===== src/rtl/axil_csr_pkg.sv =====
//------------------------------------------------------------------------------
// Module : axil_csr_pkg
// Brief  : Shared response codes, FSM states and register-map offsets for the
//          AXI-Lite CSR bank.
// Rev    : 1.0
//------------------------------------------------------------------------------
`default_nettype none

package axil_csr_pkg;

    localparam logic [1:0] c_resp_okay   = 2'b00;
    localparam logic [1:0] c_resp_slverr = 2'b10;

    // Offsets of the special registers, counted from the end of the RO block
    localparam int c_trig_ofs       = 0;
    localparam int c_irq_status_ofs = 1;
    localparam int c_irq_en_ofs     = 2;

    typedef enum logic [1:0] {
        W_IDLE    = 2'd0,
        W_HAVE_AW = 2'd1,
        W_HAVE_W  = 2'd2,
        W_RESP    = 2'd3
    } wr_state_t;

    typedef enum logic [0:0] {
        R_IDLE = 1'b0,
        R_DATA = 1'b1
    } rd_state_t;

endpackage

`default_nettype wire


===== src/rtl/axil_csr_irq.sv =====
//------------------------------------------------------------------------------
// Module : axil_csr_irq
// Brief  : W1C interrupt status (set wins over clear), byte-strobed enable and
//          registered level interrupt.
// Rev    : 1.0
//------------------------------------------------------------------------------
`default_nettype none

module axil_csr_irq #(
    parameter int DATA_W = 32
) (
    input  logic              clk,
    input  logic              rst,
    input  logic [DATA_W-1:0] i_irq_src,
    input  logic              i_status_we,
    input  logic              i_en_we,
    input  logic [DATA_W-1:0] i_wdata,
    input  logic [DATA_W-1:0] i_wmask,
    output logic [DATA_W-1:0] o_status,
    output logic [DATA_W-1:0] o_en,
    output logic              o_irq
);

    logic [DATA_W-1:0] r_status;
    logic [DATA_W-1:0] r_en;
    logic              r_irq;
    logic [DATA_W-1:0] w_clr;

    assign w_clr = i_status_we ? (i_wdata & i_wmask) : '0;

    always_ff @(posedge clk) begin
        if (rst) begin
            r_status <= '0;
            r_en     <= '0;
            r_irq    <= 1'b0;
        end else begin
            r_status <= (r_status & ~w_clr) | i_irq_src;
            if (i_en_we) begin
                r_en <= (r_en & ~i_wmask) | (i_wdata & i_wmask);
            end
            r_irq <= |(r_status & r_en);
        end
    end

    assign o_status = r_status;
    assign o_en     = r_en;
    assign o_irq    = r_irq;

endmodule

`default_nettype wire


===== src/rtl/axil_csr_bank.sv =====
//------------------------------------------------------------------------------
// Module : axil_csr_bank
// Brief  : AXI-Lite CSR bank with RW, RO and trigger registers. Defining
//          AXIL_CSR_IRQ_EN adds the IRQ_STATUS/IRQ_EN registers and irq_o.
// Rev    : 1.0
//------------------------------------------------------------------------------
`default_nettype none

module axil_csr_bank
    import axil_csr_pkg::*;
#(
    parameter int DATA_W = 32,
    parameter int ADDR_W = 8,
    parameter int N_RW   = 4,
    parameter int N_RO   = 2
) (
    input  logic                   clk,
    input  logic                   rst,
    input  logic [ADDR_W-1:0]      cbus_awaddr,
    input  logic                   cbus_awvalid,
    output logic                   cbus_awready,
    input  logic [DATA_W-1:0]      cbus_wdata,
    input  logic [DATA_W/8-1:0]    cbus_wstrb,
    input  logic                   cbus_wvalid,
    output logic                   cbus_wready,
    output logic [1:0]             cbus_bresp,
    output logic                   cbus_bvalid,
    input  logic                   cbus_bready,
    input  logic [ADDR_W-1:0]      cbus_araddr,
    input  logic                   cbus_arvalid,
    output logic                   cbus_arready,
    output logic [DATA_W-1:0]      cbus_rdata,
    output logic [1:0]             cbus_rresp,
    output logic                   cbus_rvalid,
    input  logic                   cbus_rready,
    output logic [N_RW*DATA_W-1:0] csr_rw_o,
    input  logic [N_RO*DATA_W-1:0] csr_ro_i,
    output logic [DATA_W-1:0]      csr_trig_o
`ifdef AXIL_CSR_IRQ_EN
   ,input  logic [DATA_W-1:0]      irq_src_i,
    output logic                   irq_o
`endif
);

    localparam int IDX_W  = ADDR_W - 2;
    localparam int STRB_W = DATA_W / 8;

    localparam logic [IDX_W-1:0] c_idx_ro     = IDX_W'(N_RW);
    localparam logic [IDX_W-1:0] c_idx_trig   = IDX_W'(N_RW + N_RO + c_trig_ofs);
    localparam logic [IDX_W-1:0] c_idx_irq_st = IDX_W'(N_RW + N_RO + c_irq_status_ofs);
    localparam logic [IDX_W-1:0] c_idx_irq_en = IDX_W'(N_RW + N_RO + c_irq_en_ofs);

    wr_state_t         r_wst;
    wr_state_t         w_wst_nxt;
    rd_state_t         r_rst;
    logic              r_commit, w_commit_nxt;
    logic              r_awready, r_wready, r_bvalid;
    logic              w_awready_nxt, w_wready_nxt;
    logic [1:0]        r_bresp;
    logic [IDX_W-1:0]  r_widx;
    logic [DATA_W-1:0] r_wdata;
    logic [STRB_W-1:0] r_wstrb;
    logic [DATA_W-1:0] r_csr [N_RW];
    logic [DATA_W-1:0] r_trig;
    logic              r_arready, r_rvalid;
    logic [DATA_W-1:0] r_rdata;
    logic [1:0]        r_rresp;

    logic              w_aw_hs, w_w_hs, w_ar_hs;
    logic [DATA_W-1:0] w_wmask;
    logic              w_wr_rw, w_wr_trig, w_wr_irq_st, w_wr_irq_en, w_wr_ok;
    logic [IDX_W-1:0]  w_ridx;
    logic [DATA_W-1:0] w_rdata_nxt;
    logic [1:0]        w_rresp_nxt;
    logic [DATA_W-1:0] w_irq_status, w_irq_en;
    logic              w_unused;

    assign w_unused = ^{cbus_awaddr[1:0], cbus_araddr[1:0]};

    assign w_aw_hs = cbus_awvalid & r_awready;
    assign w_w_hs  = cbus_wvalid  & r_wready;
    assign w_ar_hs = cbus_arvalid & r_arready;

    always_comb begin
        for (int b = 0; b < STRB_W; b++) begin
            w_wmask[8*b +: 8] = {8{r_wstrb[b]}};
        end
    end

    assign w_wr_rw   = (r_widx < c_idx_ro);
    assign w_wr_trig = (r_widx == c_idx_trig);
`ifdef AXIL_CSR_IRQ_EN
    assign w_wr_irq_st = (r_widx == c_idx_irq_st);
    assign w_wr_irq_en = (r_widx == c_idx_irq_en);
`else
    assign w_wr_irq_st = 1'b0;
    assign w_wr_irq_en = 1'b0;
`endif
    assign w_wr_ok = w_wr_rw | w_wr_trig | w_wr_irq_st | w_wr_irq_en;

    // r_commit marks the one cycle between "both channels held" and the update
    always_comb begin
        w_wst_nxt    = r_wst;
        w_commit_nxt = 1'b0;
        case (r_wst)
            W_IDLE: begin
                if (w_aw_hs && w_w_hs) w_commit_nxt = 1'b1;
                else if (w_aw_hs)      w_wst_nxt = W_HAVE_AW;
                else if (w_w_hs)       w_wst_nxt = W_HAVE_W;
            end
            W_HAVE_AW: if (w_w_hs)  w_commit_nxt = 1'b1;
            W_HAVE_W:  if (w_aw_hs) w_commit_nxt = 1'b1;
            W_RESP:    if (cbus_bready) w_wst_nxt = W_IDLE;
            default:   w_wst_nxt = W_IDLE;
        endcase
        if (r_commit) w_wst_nxt = W_RESP;
        w_awready_nxt = !w_commit_nxt && (w_wst_nxt == W_IDLE || w_wst_nxt == W_HAVE_W);
        w_wready_nxt  = !w_commit_nxt && (w_wst_nxt == W_IDLE || w_wst_nxt == W_HAVE_AW);
    end

    always_ff @(posedge clk) begin
        if (rst) begin
            r_wst     <= W_IDLE;
            r_commit  <= 1'b0;
            r_awready <= 1'b0;
            r_wready  <= 1'b0;
            r_bvalid  <= 1'b0;
            r_bresp   <= c_resp_okay;
            r_trig    <= '0;
            for (int i = 0; i < N_RW; i++) r_csr[i] <= '0;
        end else begin
            r_wst     <= w_wst_nxt;
            r_commit  <= w_commit_nxt;
            r_awready <= w_awready_nxt;
            r_wready  <= w_wready_nxt;
            r_trig    <= '0;
            if (w_aw_hs) r_widx <= cbus_awaddr[ADDR_W-1:2];
            if (w_w_hs) begin
                r_wdata <= cbus_wdata;
                r_wstrb <= cbus_wstrb;
            end
            if (r_commit) begin
                r_bvalid <= 1'b1;
                r_bresp  <= w_wr_ok ? c_resp_okay : c_resp_slverr;
                if (w_wr_trig) r_trig <= r_wdata & w_wmask;
                for (int i = 0; i < N_RW; i++) begin
                    if (r_widx == IDX_W'(i)) r_csr[i] <= (r_csr[i] & ~w_wmask) | (r_wdata & w_wmask);
                end
            end else if (r_bvalid && cbus_bready) begin
                r_bvalid <= 1'b0;
            end
        end
    end

    assign w_ridx = cbus_araddr[ADDR_W-1:2];

    always_comb begin
        w_rdata_nxt = '0;
        w_rresp_nxt = c_resp_slverr;
        for (int i = 0; i < N_RW; i++) begin
            if (w_ridx == IDX_W'(i)) begin
                w_rdata_nxt = r_csr[i];
                w_rresp_nxt = c_resp_okay;
            end
        end
        for (int j = 0; j < N_RO; j++) begin
            if (w_ridx == IDX_W'(N_RW + j)) begin
                w_rdata_nxt = csr_ro_i[j*DATA_W +: DATA_W];
                w_rresp_nxt = c_resp_okay;
            end
        end
`ifdef AXIL_CSR_IRQ_EN
        if (w_ridx == c_idx_irq_st) begin
            w_rdata_nxt = w_irq_status;
            w_rresp_nxt = c_resp_okay;
        end
        if (w_ridx == c_idx_irq_en) begin
            w_rdata_nxt = w_irq_en;
            w_rresp_nxt = c_resp_okay;
        end
`endif
    end

    always_ff @(posedge clk) begin
        if (rst) begin
            r_rst     <= R_IDLE;
            r_arready <= 1'b0;
            r_rvalid  <= 1'b0;
            r_rdata   <= '0;
            r_rresp   <= c_resp_okay;
        end else begin
            case (r_rst)
                R_IDLE: begin
                    r_arready <= 1'b1;
                    if (w_ar_hs) begin
                        r_rst     <= R_DATA;
                        r_arready <= 1'b0;
                        r_rvalid  <= 1'b1;
                        r_rdata   <= w_rdata_nxt;
                        r_rresp   <= w_rresp_nxt;
                    end
                end
                R_DATA: begin
                    if (cbus_rready) begin
                        r_rst     <= R_IDLE;
                        r_arready <= 1'b1;
                        r_rvalid  <= 1'b0;
                    end
                end
                default: r_rst <= R_IDLE;
            endcase
        end
    end

`ifdef AXIL_CSR_IRQ_EN
    axil_csr_irq #(
        .DATA_W (DATA_W)
    ) u_irq (
        .clk         (clk),
        .rst         (rst),
        .i_irq_src   (irq_src_i),
        .i_status_we (r_commit && w_wr_irq_st),
        .i_en_we     (r_commit && w_wr_irq_en),
        .i_wdata     (r_wdata),
        .i_wmask     (w_wmask),
        .o_status    (w_irq_status),
        .o_en        (w_irq_en),
        .o_irq       (irq_o)
    );
`else
    assign w_irq_status = '0;
    assign w_irq_en     = '0;
`endif

    generate
        for (genvar i = 0; i < N_RW; i++) begin : g_rw
            assign csr_rw_o[i*DATA_W +: DATA_W] = r_csr[i];
        end
    endgenerate

    assign cbus_awready = r_awready;
    assign cbus_wready  = r_wready;
    assign cbus_bvalid  = r_bvalid;
    assign cbus_bresp   = r_bresp;
    assign cbus_arready = r_arready;
    assign cbus_rvalid  = r_rvalid;
    assign cbus_rdata   = r_rdata;
    assign cbus_rresp   = r_rresp;
    assign csr_trig_o   = r_trig;

endmodule

`default_nettype wire

===== config.mk =====
export PLATFORM = ihp-sg13g2
export DESIGN_NAME = axil_csr_bank
export DESIGN_NICKNAME = d
export VERILOG_FILES = /design/src/rtl/axil_csr_pkg.sv /design/src/rtl/axil_csr_irq.sv /design/src/rtl/axil_csr_bank.sv
export SDC_FILE = /design/constraint.sdc
export NUM_CORES = 1
export LEC_CHECK = 0
export BUFFER_PORTS_ARGS = -buffer_cell sg13g2_buf_2
export CORE_ASPECT_RATIO = 0.8
export CORE_MARGIN = 20
export CORE_UTILIZATION = 50
export DETAILED_ROUTE_END_ITERATION = 10
export PLACE_DENSITY_LB_ADDON = 0.2
export SETUP_SLACK_MARGIN = 0.4
export SLEW_MARGIN = 20
export SYNTH_ARGS = -nofsm -noshare
export SYNTH_HDL_FRONTEND = slang
export SYNTH_SLANG_ARGS = --single-unit

===== constraint.sdc =====
create_clock -name clk -period 1.5 [get_ports clk]
set_clock_uncertainty 0.1 [all_clocks]
set_input_delay 0.15 -clock clk [delete_from_list [all_inputs] [get_ports clk]]
set_output_delay 0.15 -clock clk [all_outputs]
set_load 0.02 [all_outputs]

# Word level (Yosys, flattened, before mapping)
# Memory sizes are Yosys's and may differ from the RTL's.
# Cells that the tools add are included.
# W data, S select, Z words.
# totals
reg_bits	119
ram_bits	128
inputBits	123
output_inout_bits	201
elab_cells	128
mem_count	1
# classes
n_lt_le_gt_ge	1
n_eq_ne	16
n_mux	56
n_bitwise	22
reduce_logical	17
# mem_list
memory	depth	width	rd	rd_clocked_by_memory_dff	wr	line_no	rtl
r_csr	4	32	4	0	4	axil_csr_bank.sv:63	logic [DATA_W-1:0] r_csr [N_RW];
# ops
operator	n
$mux W32	10
$and A32 B32 Y32	5
$or A32 B32 Y32	4
$not A32 Y32	1
$mux W1	29
$eq A6 B2 Y1 const B	4
$mux W2	12
$eq A6 B3 Y1 const B	3
$eq A6 B1 Y1 const B	2
$logic_not A6 Y1	2
$reduce_and A2 Y1	4
$eq A2 B2 Y1 const B	3
$lt A6 B3 Y1 const B	1
$pmux W1 S2	3
$or A1 B1 Y1	5
$eq A2 B1 Y1 const B	2
$logic_and A1 B1 Y1	4
$logic_not A2 Y1	2
$ne A2 B2 Y1 const B	2
$not A1 Y1	4
$pmux W2 S2	1
$and A1 B1 Y1	3
$pmux W1 S3	1
$reduce_or A3 Y1	1
3 further kinds	4

# Depth between registers and ports, before layout
# Gate-level depths: netlist of run 1.
# depth
depth_word	9
mapped_depth	7
depth_no_buf	4

# Least setup slack after synthesis of run 1
# Ideal clock, no wire load.
# synth_path
path_kind	reg-to-reg
start	register r_widx[4]
end	memory r_csr[3][16]
setup_ns	0.117
t_arrival_ns	1.052
required_ns	1.283
path_slack_ns	0.231
path_stages_with_launch	8
path_buffers	3
synth_period_minus_slack_ns	1.269
path_cell_list	dfrbpq_1 -> or4_1 -> buf_4 -> buf_8 -> nor3_1 -> buf_2 -> mux2_1 -> and2_1
# synth_rtl
element	line_no	rtl
start, declared	axil_csr_bank.sv:60	logic [IDX_W-1:0] r_widx;
start signal, assigned	axil_csr_bank.sv:137	if (w_aw_hs) r_widx <= cbus_awaddr[ADDR_W-1:2];
end, declared	axil_csr_bank.sv:63	

==> flow_metrics.env, run 1 <==
export IMPL_synth_top_cell_area_share_pct=57.26
export IMPL_die_x_um=268.9
export IMPL_dr_pass1_iters=4
export IMPL_cts_tree="done"
export IMPL_max_slew_margin_pct=91.08
export IMPL_areaGrowthSynthToFinish_pct=41.93
export IMPL_avgSynthCellArea_sq_um=18.29
export IMPL_overflow=0
export IMPL_synthesis_instances=1146
export IMPL_tightest_slew_ns=0.2236
export IMPL_path_clk_slew_ns=0.03
export IMPL_hold_ws_ns=0.03720
export IMPL_synth_area_leaders="dfrbpq_1 (57%), mux2_1 (9.1%), nand2_1 (5.8%)"
export IMPL_drv_fanout=0
export IMPL_status="finished, final reports clean"
export IMPL_floorplan_rows=47
export IMPL_critical_path_endpoint="r_csr[0][0]"
export IMPL_grt_pass1_vias=10450
export IMPL_peakVddDrop_uv=13960
export IMPL_p_leak_nw=909.6
export IMPL_end_kind="flop"
export IMPL_clk_latency_ns=0.29
export IMPL_vias=10360
export IMPL_gp_congestion=0.5863
export IMPL_tns_ns=0
export IMPL_wl_per_cell_um=29.94
export IMPL_cp_depth=7
export IMPL_setup_viol=0
export IMPL_ys_flop_type="dfrbpq_1"
export IMPL_startpoint="r_widx[4]"
export IMPL_yosysWarnings=1
export IMPL_initial_utilization_pct=51.64
export IMPL_antenna_found_initial=0
export IMPL_r2r_setup_slack_ns=0.19
export IMPL_wl_um=55720
export IMPL_grt_total_usage_pct=11.75
export IMPL_ant_nets=0
export IMPL_cts_buffers=40
export IMPL_first_iter_violations=551
export IMPL_finalNetCount=1984
export IMPL_rsz0062_at_grt="true"
export IMPL_ys_types=31
export IMPL_period_share_pct=87.44
export IMPL_power_density_nw_per_um2=568.6
export IMPL_criticalPathCategory="reg2reg"
export IMPL_yosysMostFrequentCell="dfrbpq_1"
export IMPL_num_tap_cells=0
export IMPL_netlist_top_cells_count="dfrbpq_1 (245), nand2_1 (168), mux2_1 (105)"
export IMPL_diodes=0
export IMPL_io_buffers=317
export IMPL_r2r_end="r_csr[0][0]"
export IMPL_fp_coreArea_sq_um=40590
export IMPL_drive_above_1_share_pct=30.79
export IMPL_vias_per_cell=5.569
export IMPL_netlist_area_sq_um=20960
export IMPL_reg2reg_from="r_widx[4]"
export IMPL_timing_fmax_mhz=762.4
export IMPL_finalCriticalPeriod_ns=1.312
export IMPL_cp_slowest_cell="or4_1"
export IMPL_cts_buffer_depth=3
export IMPL_drv_slew=0
export IMPL_critPathMaxFanout=8
export IMPL_ys_ff_latch=245
export IMPL_start_kind="flop"
export IMPL_dieHeight_um=223.1
export IMPL_ys_seq_area_share_pct=57.26
export IMPL_dp_hpwl_um=42260
export IMPL_crit_buf_inv=3
export IMPL_grt_start_max_net_pins=9
export IMPL_cts_root_buf="buf_8"
export IMPL_crit_family="simple AND/OR/NAND/NOR gates"
export IMPL_htreeDepth=3
export IMPL_crit_arrival_ns=1.38
export IMPL_die_area_sq_um=60010
export IMPL_drc=0
export IMPL_multiInputGateArea_sq_um=8107
export IMPL_yosys_area_top_type="dfrbpq_1"
export IMPL_cap_violations=0
export IMPL_cts_sinks=245
export IMPL_crit_required_ns=1.57
export IMPL_min_path_type="in2reg"
export IMPL_seqCellArea_sq_um=12010
export IMPL_cpPeakStageDelay_ns=0.23
export IMPL_io_pins=324
export IMPL_grt_first_pass_wirelength_um=80420
export IMPL_crit_chain="or4_1, buf_8, or4_1, buf_2, nor2_2, buf_8, a21o_1"
export IMPL_fillers=1752
export IMPL_hold_viol=0
export IMPL_r2r_worst_path_cells=7
[worst register-to-register path, stage delays in order, from the launching register on]
cell,delay (ns)
dfrbpq_2,0.19
or4_1,0.23
buf_8,0.10
or4_1,0.19
buf_2,0.10
nor2_2,0.06
buf_8,0.10
a21o_1,0.12
[cell usage in the layout (no fill, tap or decap), types with 34 or more instances in the layout]
cell and n:
mux2_1 105, dfrbpq_1 239, o21ai_1 101, inv_1 102
buf_8 49, nand2_1 110, buf_2 344, and2_1 69
buf_1 69, tiehi 245, dlygate4sd3_1 45, nand2_2 60
a21oi_1 49, buf_16 34, a221oi_1 34
[state kept, by name, indices dropped and copies added (netlist names)]
name          count
cbus_arready      1
cbus_awready      1
cbus_bresp        1
cbus_bvalid       1
cbus_rdata       32
cbus_rresp        1
cbus_rvalid       1
cbus_wready       1
csr_trig_o       32
r_commit          1
r_csr           128
r_rst             1
r_wdata          32
r_widx            6
r_wst             2
r_wstrb           4
[cell families after synthesis]
family	synth area share, %
AO/OA/AOI/OAI	13.44
other	0.06924
flip-flops	57.26
AND/OR/NAND/NOR	13.91
buffers and inverters	6.241
multiplexers	9.088
[worst min path at each step]
| stage | start | to | cells after the start |
|---|---|---|---|
| floorplan | cbus_rready | cbus_rvalid | 1 |
| global placement | cbus_rdata[15] | cbus_rdata[15] | 2 |
| detailed placement | cbus_rdata[19] | cbus_rdata[19] | 2 |
| CTS | cbus_araddr[5] | cbus_rresp[1] | 3 |
| global route | cbus_araddr[5] | cbus_rresp[1] | 3 |
| finish | cbus_araddr[5] | cbus_rresp[1] | 3 |
[through the flow]
stage          utilization, %  power, mW  instance area [sq um]  instances  worst slack, ns
3_5_place_dp            64.01      11.11                  25980       1744          0.03138
3_3_place_gp            64.01      11.07                  25980       1744           0.1084
5_1_grt                 73.30      17.34                  29750       1861           0.1120
6_report                73.30      16.92                  29750       1861           0.1884
2_1_floorplan               -      10.62                  22870       1391           0.2763
4_1_cts                 71.74      16.76                  29120       1851           0.2105
[area by class of cell]
cell class              instances  share of cell area [%]
clock buffers                  42                   5.671
inverters                     102                   1.866
multi-input cells             710                   27.25
flip-flops and latches        245                   40.37
tie cells                     247                   6.025
repair buffers                515                   18.82
[routing by layer]
metal,track usage (%),vias up,wire length (um)
Metal4,0.1768,0,1734
Metal2,29.44,4792,29500
Metal5,0,-,0
Metal3,18.67,285,24490
Metal1,-,5286,-
[power by group]
part           switching [mW]  internal, mW  total, mW
Sequential              0.505          9.51       10.0
Combinational           0.685         0.708       1.39
Clock                    1.92          3.58       5.51
[repair_timing]
item,CTS,global route
endpoints found under the hold margin,46,0
resized for setup,90,102
hold buffers,46,0
pin swaps,41,34
setup buffers,19,10
setup endpoints to repair,203,222
Power figures use the tool's default switching activity.
==> inputs of run 2 (changes only) <==
--- a/config.mk
+++ b/config.mk
@@ -8,7 +8,7 @@
 export BUFFER_PORTS_ARGS = -buffer_cell sg13g2_buf_2
 export CORE_ASPECT_RATIO = 0.8
 export CORE_MARGIN = 20
-export CORE_UTILIZATION = 50
+export CORE_UTILIZATION = 54
 export DETAILED_ROUTE_END_ITERATION = 10
 export PLACE_DENSITY_LB_ADDON = 0.2
 export SETUP_SLACK_MARGIN = 0.4
==> run 2 against run 1 <==
Compared with the run above: critical path depth unchanged; power down 0.19%; utilization grew 5.6 points; cell count grew 0.11%; clock power about the same; design area fell by 0.86%; die area is 6.2% lower; non-clock buffer count is 2 higher; maximum frequency decreased by 1.0%; sequential cell count did not move; combinational power is essentially flat; routed wire length down 0.69%.
==> flow_metrics.env, run 2 (same netlist as run 1, synthesis figures left out) <==
export IMPL_tightest_slew_ns=0.2257
export IMPL_areaGrowthSynthToFinish_pct=40.71
export IMPL_overflow=0
export IMPL_top_layer="Metal5"
export IMPL_clock_power_share_pct=32.6
export IMPL_start_kind="flop"
export IMPL_finalNetCount=1986
export IMPL_fillers=1487
export IMPL_first_iter_violations=625
export IMPL_final_common_cell="buf_2"
export IMPL_rsz0062_at_grt="true"
export IMPL_cpPeakStageDelay_ns=0.22
export IMPL_wl_metal4_um=2878
export IMPL_final_cell_mix="buf_2 (347), tiehi (245), dfrbpq_1 (236)"
export IMPL_die_area_sq_um=56280
export IMPL_end_kind="flop"
export IMPL_gp_congestion=0.6162
export IMPL_r2r_end="r_csr[0][30]"
export IMPL_layoutNonFillerInstCount=1863
export IMPL_drive_above_1_share_pct=29.04
export IMPL_drc=0
export IMPL_seqCellArea_sq_um=12020
export IMPL_reg2reg_from="r_widx[4]"
export IMPL_tns_ns=0
export IMPL_io_pins=324
export IMPL_crit_required_ns=1.57
export IMPL_holdPathEnd="cbus_rresp[1]"
export IMPL_criticalPathCategory="reg2reg"
export IMPL_multiInputGateArea_sq_um=7971
export IMPL_htreeDepth=3
export IMPL_min_path_type="in2reg"
export IMPL_power_density_nw_per_um2=572.5
export IMPL_critPathMaxFanout=8
export IMPL_top_register="r_csr"
export IMPL_cts_buffers=40
export IMPL_peakVddDrop_uv=12190
export IMPL_clk_latency_ns=0.30
export IMPL_internal_power_mw=13.79
export IMPL_cts_root_buf="buf_8"
export IMPL_cts_buffer_depth=3
export IMPL_grt_total_usage_pct=12.48
export IMPL_wl_per_cell_um=29.70
export IMPL_grt_start_max_net_pins=9
export IMPL_grt_first_pass_wirelength_um=80970
export IMPL_dr_pass1_iters=5
export IMPL_seqPwrFrac_pct=59.2
export IMPL_dieHeight_um=216.2
export IMPL_max_slew_margin_pct=91.00
export IMPL_period_share_pct=88.34
export IMPL_p_leak_nw=731.2
export IMPL_largest_register_ffs=128
export IMPL_io_buffers=317
export IMPL_drv_slew=0
export IMPL_cts_sinks=245
export IMPL_vias=10490
export IMPL_vias_per_cell=5.632
export IMPL_cts_tree="done"
export IMPL_floorplan_rows=45
export IMPL_drv_fanout=0
export IMPL_cap_violations=0
export IMPL_num_tap_cells=0
export IMPL_p_sw_share_pct=18.34
export IMPL_r2r_worst_path_cells=7
export IMPL_switchingPower_mw=3.098
export IMPL_crit_arrival_ns=1.40
export IMPL_crit_chain="or4_1, buf_8, or4_1, buf_4, nor2_2, buf_8, a21o_1"
export IMPL_finalCriticalPeriod_ns=1.325
export IMPL_ant_nets=0
export IMPL_status="finished, final reports clean"
export IMPL_cp_slowest_cell="or4_1"
export IMPL_die_x_um=260.3
export IMPL_r2r_setup_slack_ns=0.17
export IMPL_pwr_share_comb_pct=8.1
export IMPL_timing_fmax_mhz=754.7
export IMPL_initial_utilization_pct=56.06
export IMPL_diodes=0
export IMPL_wl_um=55340
export IMPL_path_clk_slew_ns=0.03
export IMPL_fp_coreArea_sq_um=37390
export IMPL_dp_cells=1749
export IMPL_antenna_found_initial=0
export IMPL_dp_hpwl_um=41680
export IMPL_hold_viol=0
export IMPL_grt_pass1_vias=10500
export IMPL_min_path_cells=3
export IMPL_min_from="cbus_araddr[5]"
export IMPL_setup_viol=0
export IMPL_route_metal3_wl_um=23550
export IMPL_wl_metal2_um=28900
==> run 2: repair_timing <==
| action | 4_1_cts | 5_1_grt |
|---|---|---|
| pin swaps | 39 | 28 |
| hold buffers | 46 | 0 |
| endpoints found under the setup margin | 197 | 202 |
| endpoints found under the hold margin | 46 | 0 |
| setup buffers | 24 | 2 |
| gates resized for setup | 102 | 48 |
==> run 2: worst max-delay path by stage <==
| stage | endpoint | cells after the start | start |
|---|---|---|---|
| 6_report | r_csr[0][30] | 7 | r_widx[4] |
| 5_1_grt | r_csr[0][30] | 7 | r_widx[4] |
| 4_1_cts | r_csr[0][0] | 7 | r_widx[4] |
| 3_5_place_dp | r_csr[2][9] | 7 | r_widx[5] |
| 3_3_place_gp | r_csr[2][9] | 7 | r_widx[2] |
| 2_1_floorplan | r_csr[3][16] | 7 | r_widx[2] |
==> run 2: stage by stage <==
step / utilization [%] / instance area (sq um) / setup WS [ns] / power [mW] / hold slack, ns
2_1_floorplan: - / 22870 / 0.2763 / 10.62 / 0.1366
3_3_place_gp: 69.61 / 26030 / 0.07878 / 11.06 / 0.1838
3_5_place_dp: 69.63 / 26040 / 0.03015 / 11.10 / 0.1907
4_1_cts: 78.16 / 29230 / 0.2025 / 16.79 / 0.04625
5_1_grt: 78.88 / 29500 / 0.1377 / 17.30 / 0.05916
6_report: 78.88 / 29500 / 0.1749 / 16.89 / 0.07508
==> run 2: final cells by class <==
cell class,instances,share of cell area [%]
sequential,245,40.74
tie,247,6.077
inverter,102,1.882
clock buffer,42,5.720
multi-input combinational,710,27.02
timing repair buffer,517,18.56
==> run 2: power groups by stage <==
stage | Clock (mW) | Sequential, mW | Combinational, mW
6_report | 5.51 | 10.0 | 1.37
5_1_grt | 5.75 | 10.1 | 1.49
4_1_cts | 5.51 | 9.98 | 1.30
3_5_place_dp | 0 | 10.0 | 1.08
3_3_place_gp | 0 | 10.0 | 1.05
2_1_floorplan | 0 | 9.87 | 0.756
==> run 2: worst max-delay path, delay by kind of cell (launching register included) <==
| family | cells | cell delay (ns) |
|---|---|---|
| simple gates | 3 | 0.49 |
| buf+inv | 3 | 0.31 |
| flops | 1 | 0.18 |
| compound gates | 1 | 0.12 |
==> run 2: layer usage <==
layer,GRT usage [%],vias to the layer above
Metal1,-,5286
Metal2,31.23,4804
Metal3,19.22,400
Metal4,0.7933,3
Metal5,0,-
==> inputs of run 3 (changes only) <==
--- a/config.mk
+++ b/config.mk
@@ -8,7 +8,7 @@
 export BUFFER_PORTS_ARGS = -buffer_cell sg13g2_buf_2
 export CORE_ASPECT_RATIO = 0.8
 export CORE_MARGIN = 20
-export CORE_UTILIZATION = 54
+export CORE_UTILIZATION = 25
 export DETAILED_ROUTE_END_ITERATION = 10
 export PLACE_DENSITY_LB_ADDON = 0.2
 export SETUP_SLACK_MARGIN = 0.4
==> run 3 against run 2 <==
Compared with the run above: clock power is 12% higher; routed wire length is 14% higher; critical path depth stayed put; sequential cell count stayed put; power is 4.0% higher; via count is 3.2% lower; clock-buffer cell count stayed put; cell count is 1.2% higher; die area is 93% higher; worst hold slack worse by 0.010 ns; sequential share of layout area is 0.81 points lower; critical path type unchanged; largest cell class unchanged.
==> flow_metrics.env, run 3 (same netlist as run 1, synthesis figures left out) <==
export IMPL_min_path_type="in2reg"
export IMPL_dp_hpwl_um=49570
export IMPL_start_kind="flop"
export IMPL_gp_congestion=0.5064
export IMPL_top_register="r_csr"
export IMPL_cpPeakStageDelay_ns=0.25
export IMPL_r2r_end="r_csr[0][2]"
export IMPL_rsz0062_at_grt="true"
export IMPL_finalCriticalPeriod_ns=1.351
export IMPL_cts_sinks=245
export IMPL_ant_nets=0
export IMPL_power_mw=17.56
export IMPL_grt_start_max_net_pins=9
export IMPL_crit_family="simple AND/OR/NAND/NOR gates"
export IMPL_peakVddDrop_uv=10030
export IMPL_tightest_slew_ns=0.2319
export IMPL_areaGrowthSynthToFinish_pct=43.49
export IMPL_tns_ns=0
export IMPL_seqPwrFrac_pct=56.9
export IMPL_max_slew_margin_pct=90.75
export IMPL_power_density_nw_per_um2=583.8
export IMPL_r2r_setup_slack_ns=0.15
export IMPL_initial_utilization_pct=25.59
export IMPL_seqCellArea_sq_um=12010
export IMPL_io_buffers=317
export IMPL_path_clk_slew_ns=0.02
export IMPL_timing_fmax_mhz=740.2
export IMPL_p_sw_share_pct=18.81
export IMPL_num_tap_cells=0
export IMPL_grt_first_pass_wirelength_um=88890
export IMPL_pwr_share_comb_pct=8.1
export IMPL_crit_buf_inv=3
export IMPL_die_area_sq_um=108800
export IMPL_first_iter_violations=524
export IMPL_die_x_um=363.8
export IMPL_fp_coreArea_sq_um=81930
export IMPL_diodes=0
export IMPL_end_kind="flop"
export IMPL_cap_violations=0
export IMPL_overflow=0
export IMPL_htreeDepth=3
export IMPL_drc=0
export IMPL_io_pins=324
export IMPL_crit_arrival_ns=1.40
export IMPL_final_common_cell="buf_2"
export IMPL_finalNetCount=2008
export IMPL_internal_power_mw=14.25
export IMPL_switchingPower_mw=3.303
export IMPL_clock_power_share_pct=35.1
export IMPL_wl_per_cell_um=33.42
export IMPL_critPathMaxFanout=7
export IMPL_cp_depth=7
export IMPL_drive_above_1_share_pct=29.92
export IMPL_dr_pass1_iters=4
export IMPL_status="finished, final reports clean"
export IMPL_crit_required_ns=1.55
export IMPL_setup_viol=0
export IMPL_reg2reg_from="r_widx[5]"
export IMPL_r2r_worst_path_cells=7
export IMPL_startpoint="r_widx[5]"
export IMPL_cts_root_buf="buf_16"
export IMPL_period_share_pct=90.07
export IMPL_vias=10150
export IMPL_cts_buffers=40
export IMPL_crit_chain="or4_1, buf_8, or4_1, buf_1, nor2_2, buf_8, a21o_1"
export IMPL_grt_pass1_vias=10600
export IMPL_floorplan_rows=67
export IMPL_multiInputGateArea_sq_um=7978
export IMPL_p_leak_nw=3422
export IMPL_wl_um=62990
export IMPL_fillers=5263
export IMPL_grt_total_usage_pct=7.416
export IMPL_criticalPathCategory="reg2reg"
export IMPL_antenna_found_initial=0
export IMPL_dieHeight_um=299.0
export IMPL_cts_buffer_depth=3
export IMPL_critical_path_endpoint="r_csr[0][2]"
export IMPL_largest_register_ffs=128
export IMPL_drv_slew=0
export IMPL_cts_tree="done"
export IMPL_clk_latency_ns=0.27
export IMPL_vias_per_cell=5.386
export IMPL_final_cell_mix="buf_2 (355), tiehi (245), dfrbpq_1 (239)"
export IMPL_cp_slowest_cell="or4_1"
export IMPL_hold_viol=0
export IMPL_drv_fanout=0
run 3: changes by cell type in the layout (fill, tap and decap cells not counted), sizes merged:
| cell | change |
|---|---|
| buf | +22 |
run 3: how the worst min path moves through the flow:
| stage | startpoint | endpoint | slack, ns | depth (start not counted) |
|---|---|---|---|---|
| after CTS | cbus_araddr[5] | cbus_rresp[1] | 0.04 | 3 |
| after detailed placement | cbus_rdata[18] | cbus_rdata[18] | 0.19 | 2 |
| after global placement | cbus_rdata[19] | cbus_rdata[19] | 0.19 | 2 |
| after floorplan | cbus_rready | cbus_rvalid | 0.14 | 1 |
| after global routing | cbus_araddr[5] | cbus_rresp[1] | 0.04 | 3 |
| final | cbus_araddr[5] | cbus_rresp[1] | 0.06 | 3 |
run 3: per-stage QoR:
step                instances  area (sq um)  setup WS [ns]  hold slack, ns  util, %
finish                   1885         30080         0.1490         0.06493    36.71
CTS                      1871         29590         0.1737         0.04011    36.11
floorplan                1391         22870         0.2763          0.1366        -
global placement         1760         26230        0.02927          0.1924    32.02
global route             1885         30080        0.09434         0.04437    36.71
detailed placement       1760         26230        0.01614          0.1949    32.02
run 3: worst min-delay path, stage by stage:
cell and delay [ns]:
buf_2 0.06, nor4_1 0.04, a221oi_1 0.10
run 3: per-layer routing:
metal	up-vias	GRT usage, %	wire (um)
Metal5	-	0	0
Metal4	0	0.2540	1331
Metal3	152	10.98	25300
Metal2	4668	19.33	36370
Metal1	5333	-	-
run 3: cell type report:
| type | count | area share (%) |
|---|---|---|
| clock buffers | 42 | 6.261 |
| flip-flops and latches | 245 | 39.94 |
| multi-input cells | 710 | 26.52 |
| repair buffers | 539 | 19.48 |
| inverters | 102 | 1.846 |
| tie cells | 247 | 5.959 |
run 3: power by group through the flow:
| stage | combinational (mW) | sequential [mW] | clock, mW |
|---|---|---|---|
| 2_1_floorplan | 0.756 | 9.87 | 0 |
| 3_3_place_gp | 1.15 | 10.0 | 0 |
| 3_5_place_dp | 1.16 | 10.0 | 0 |
| 4_1_cts | 1.33 | 9.98 | 6.26 |
| 5_1_grt | 1.55 | 10.1 | 6.50 |
| 6_report | 1.41 | 9.99 | 6.16 |
run 3: repair_timing:
| item | CTS | global route |
|---|---|---|
| resized for setup | 80 | 80 |
| endpoints found under the setup margin | 210 | 222 |
| setup buffers | 23 | 14 |
| pin swaps | 33 | 21 |
| hold buffers | 46 | 0 |
| hold endpoints to repair | 45 | 0 |
| gates cloned | 0 | 0 |
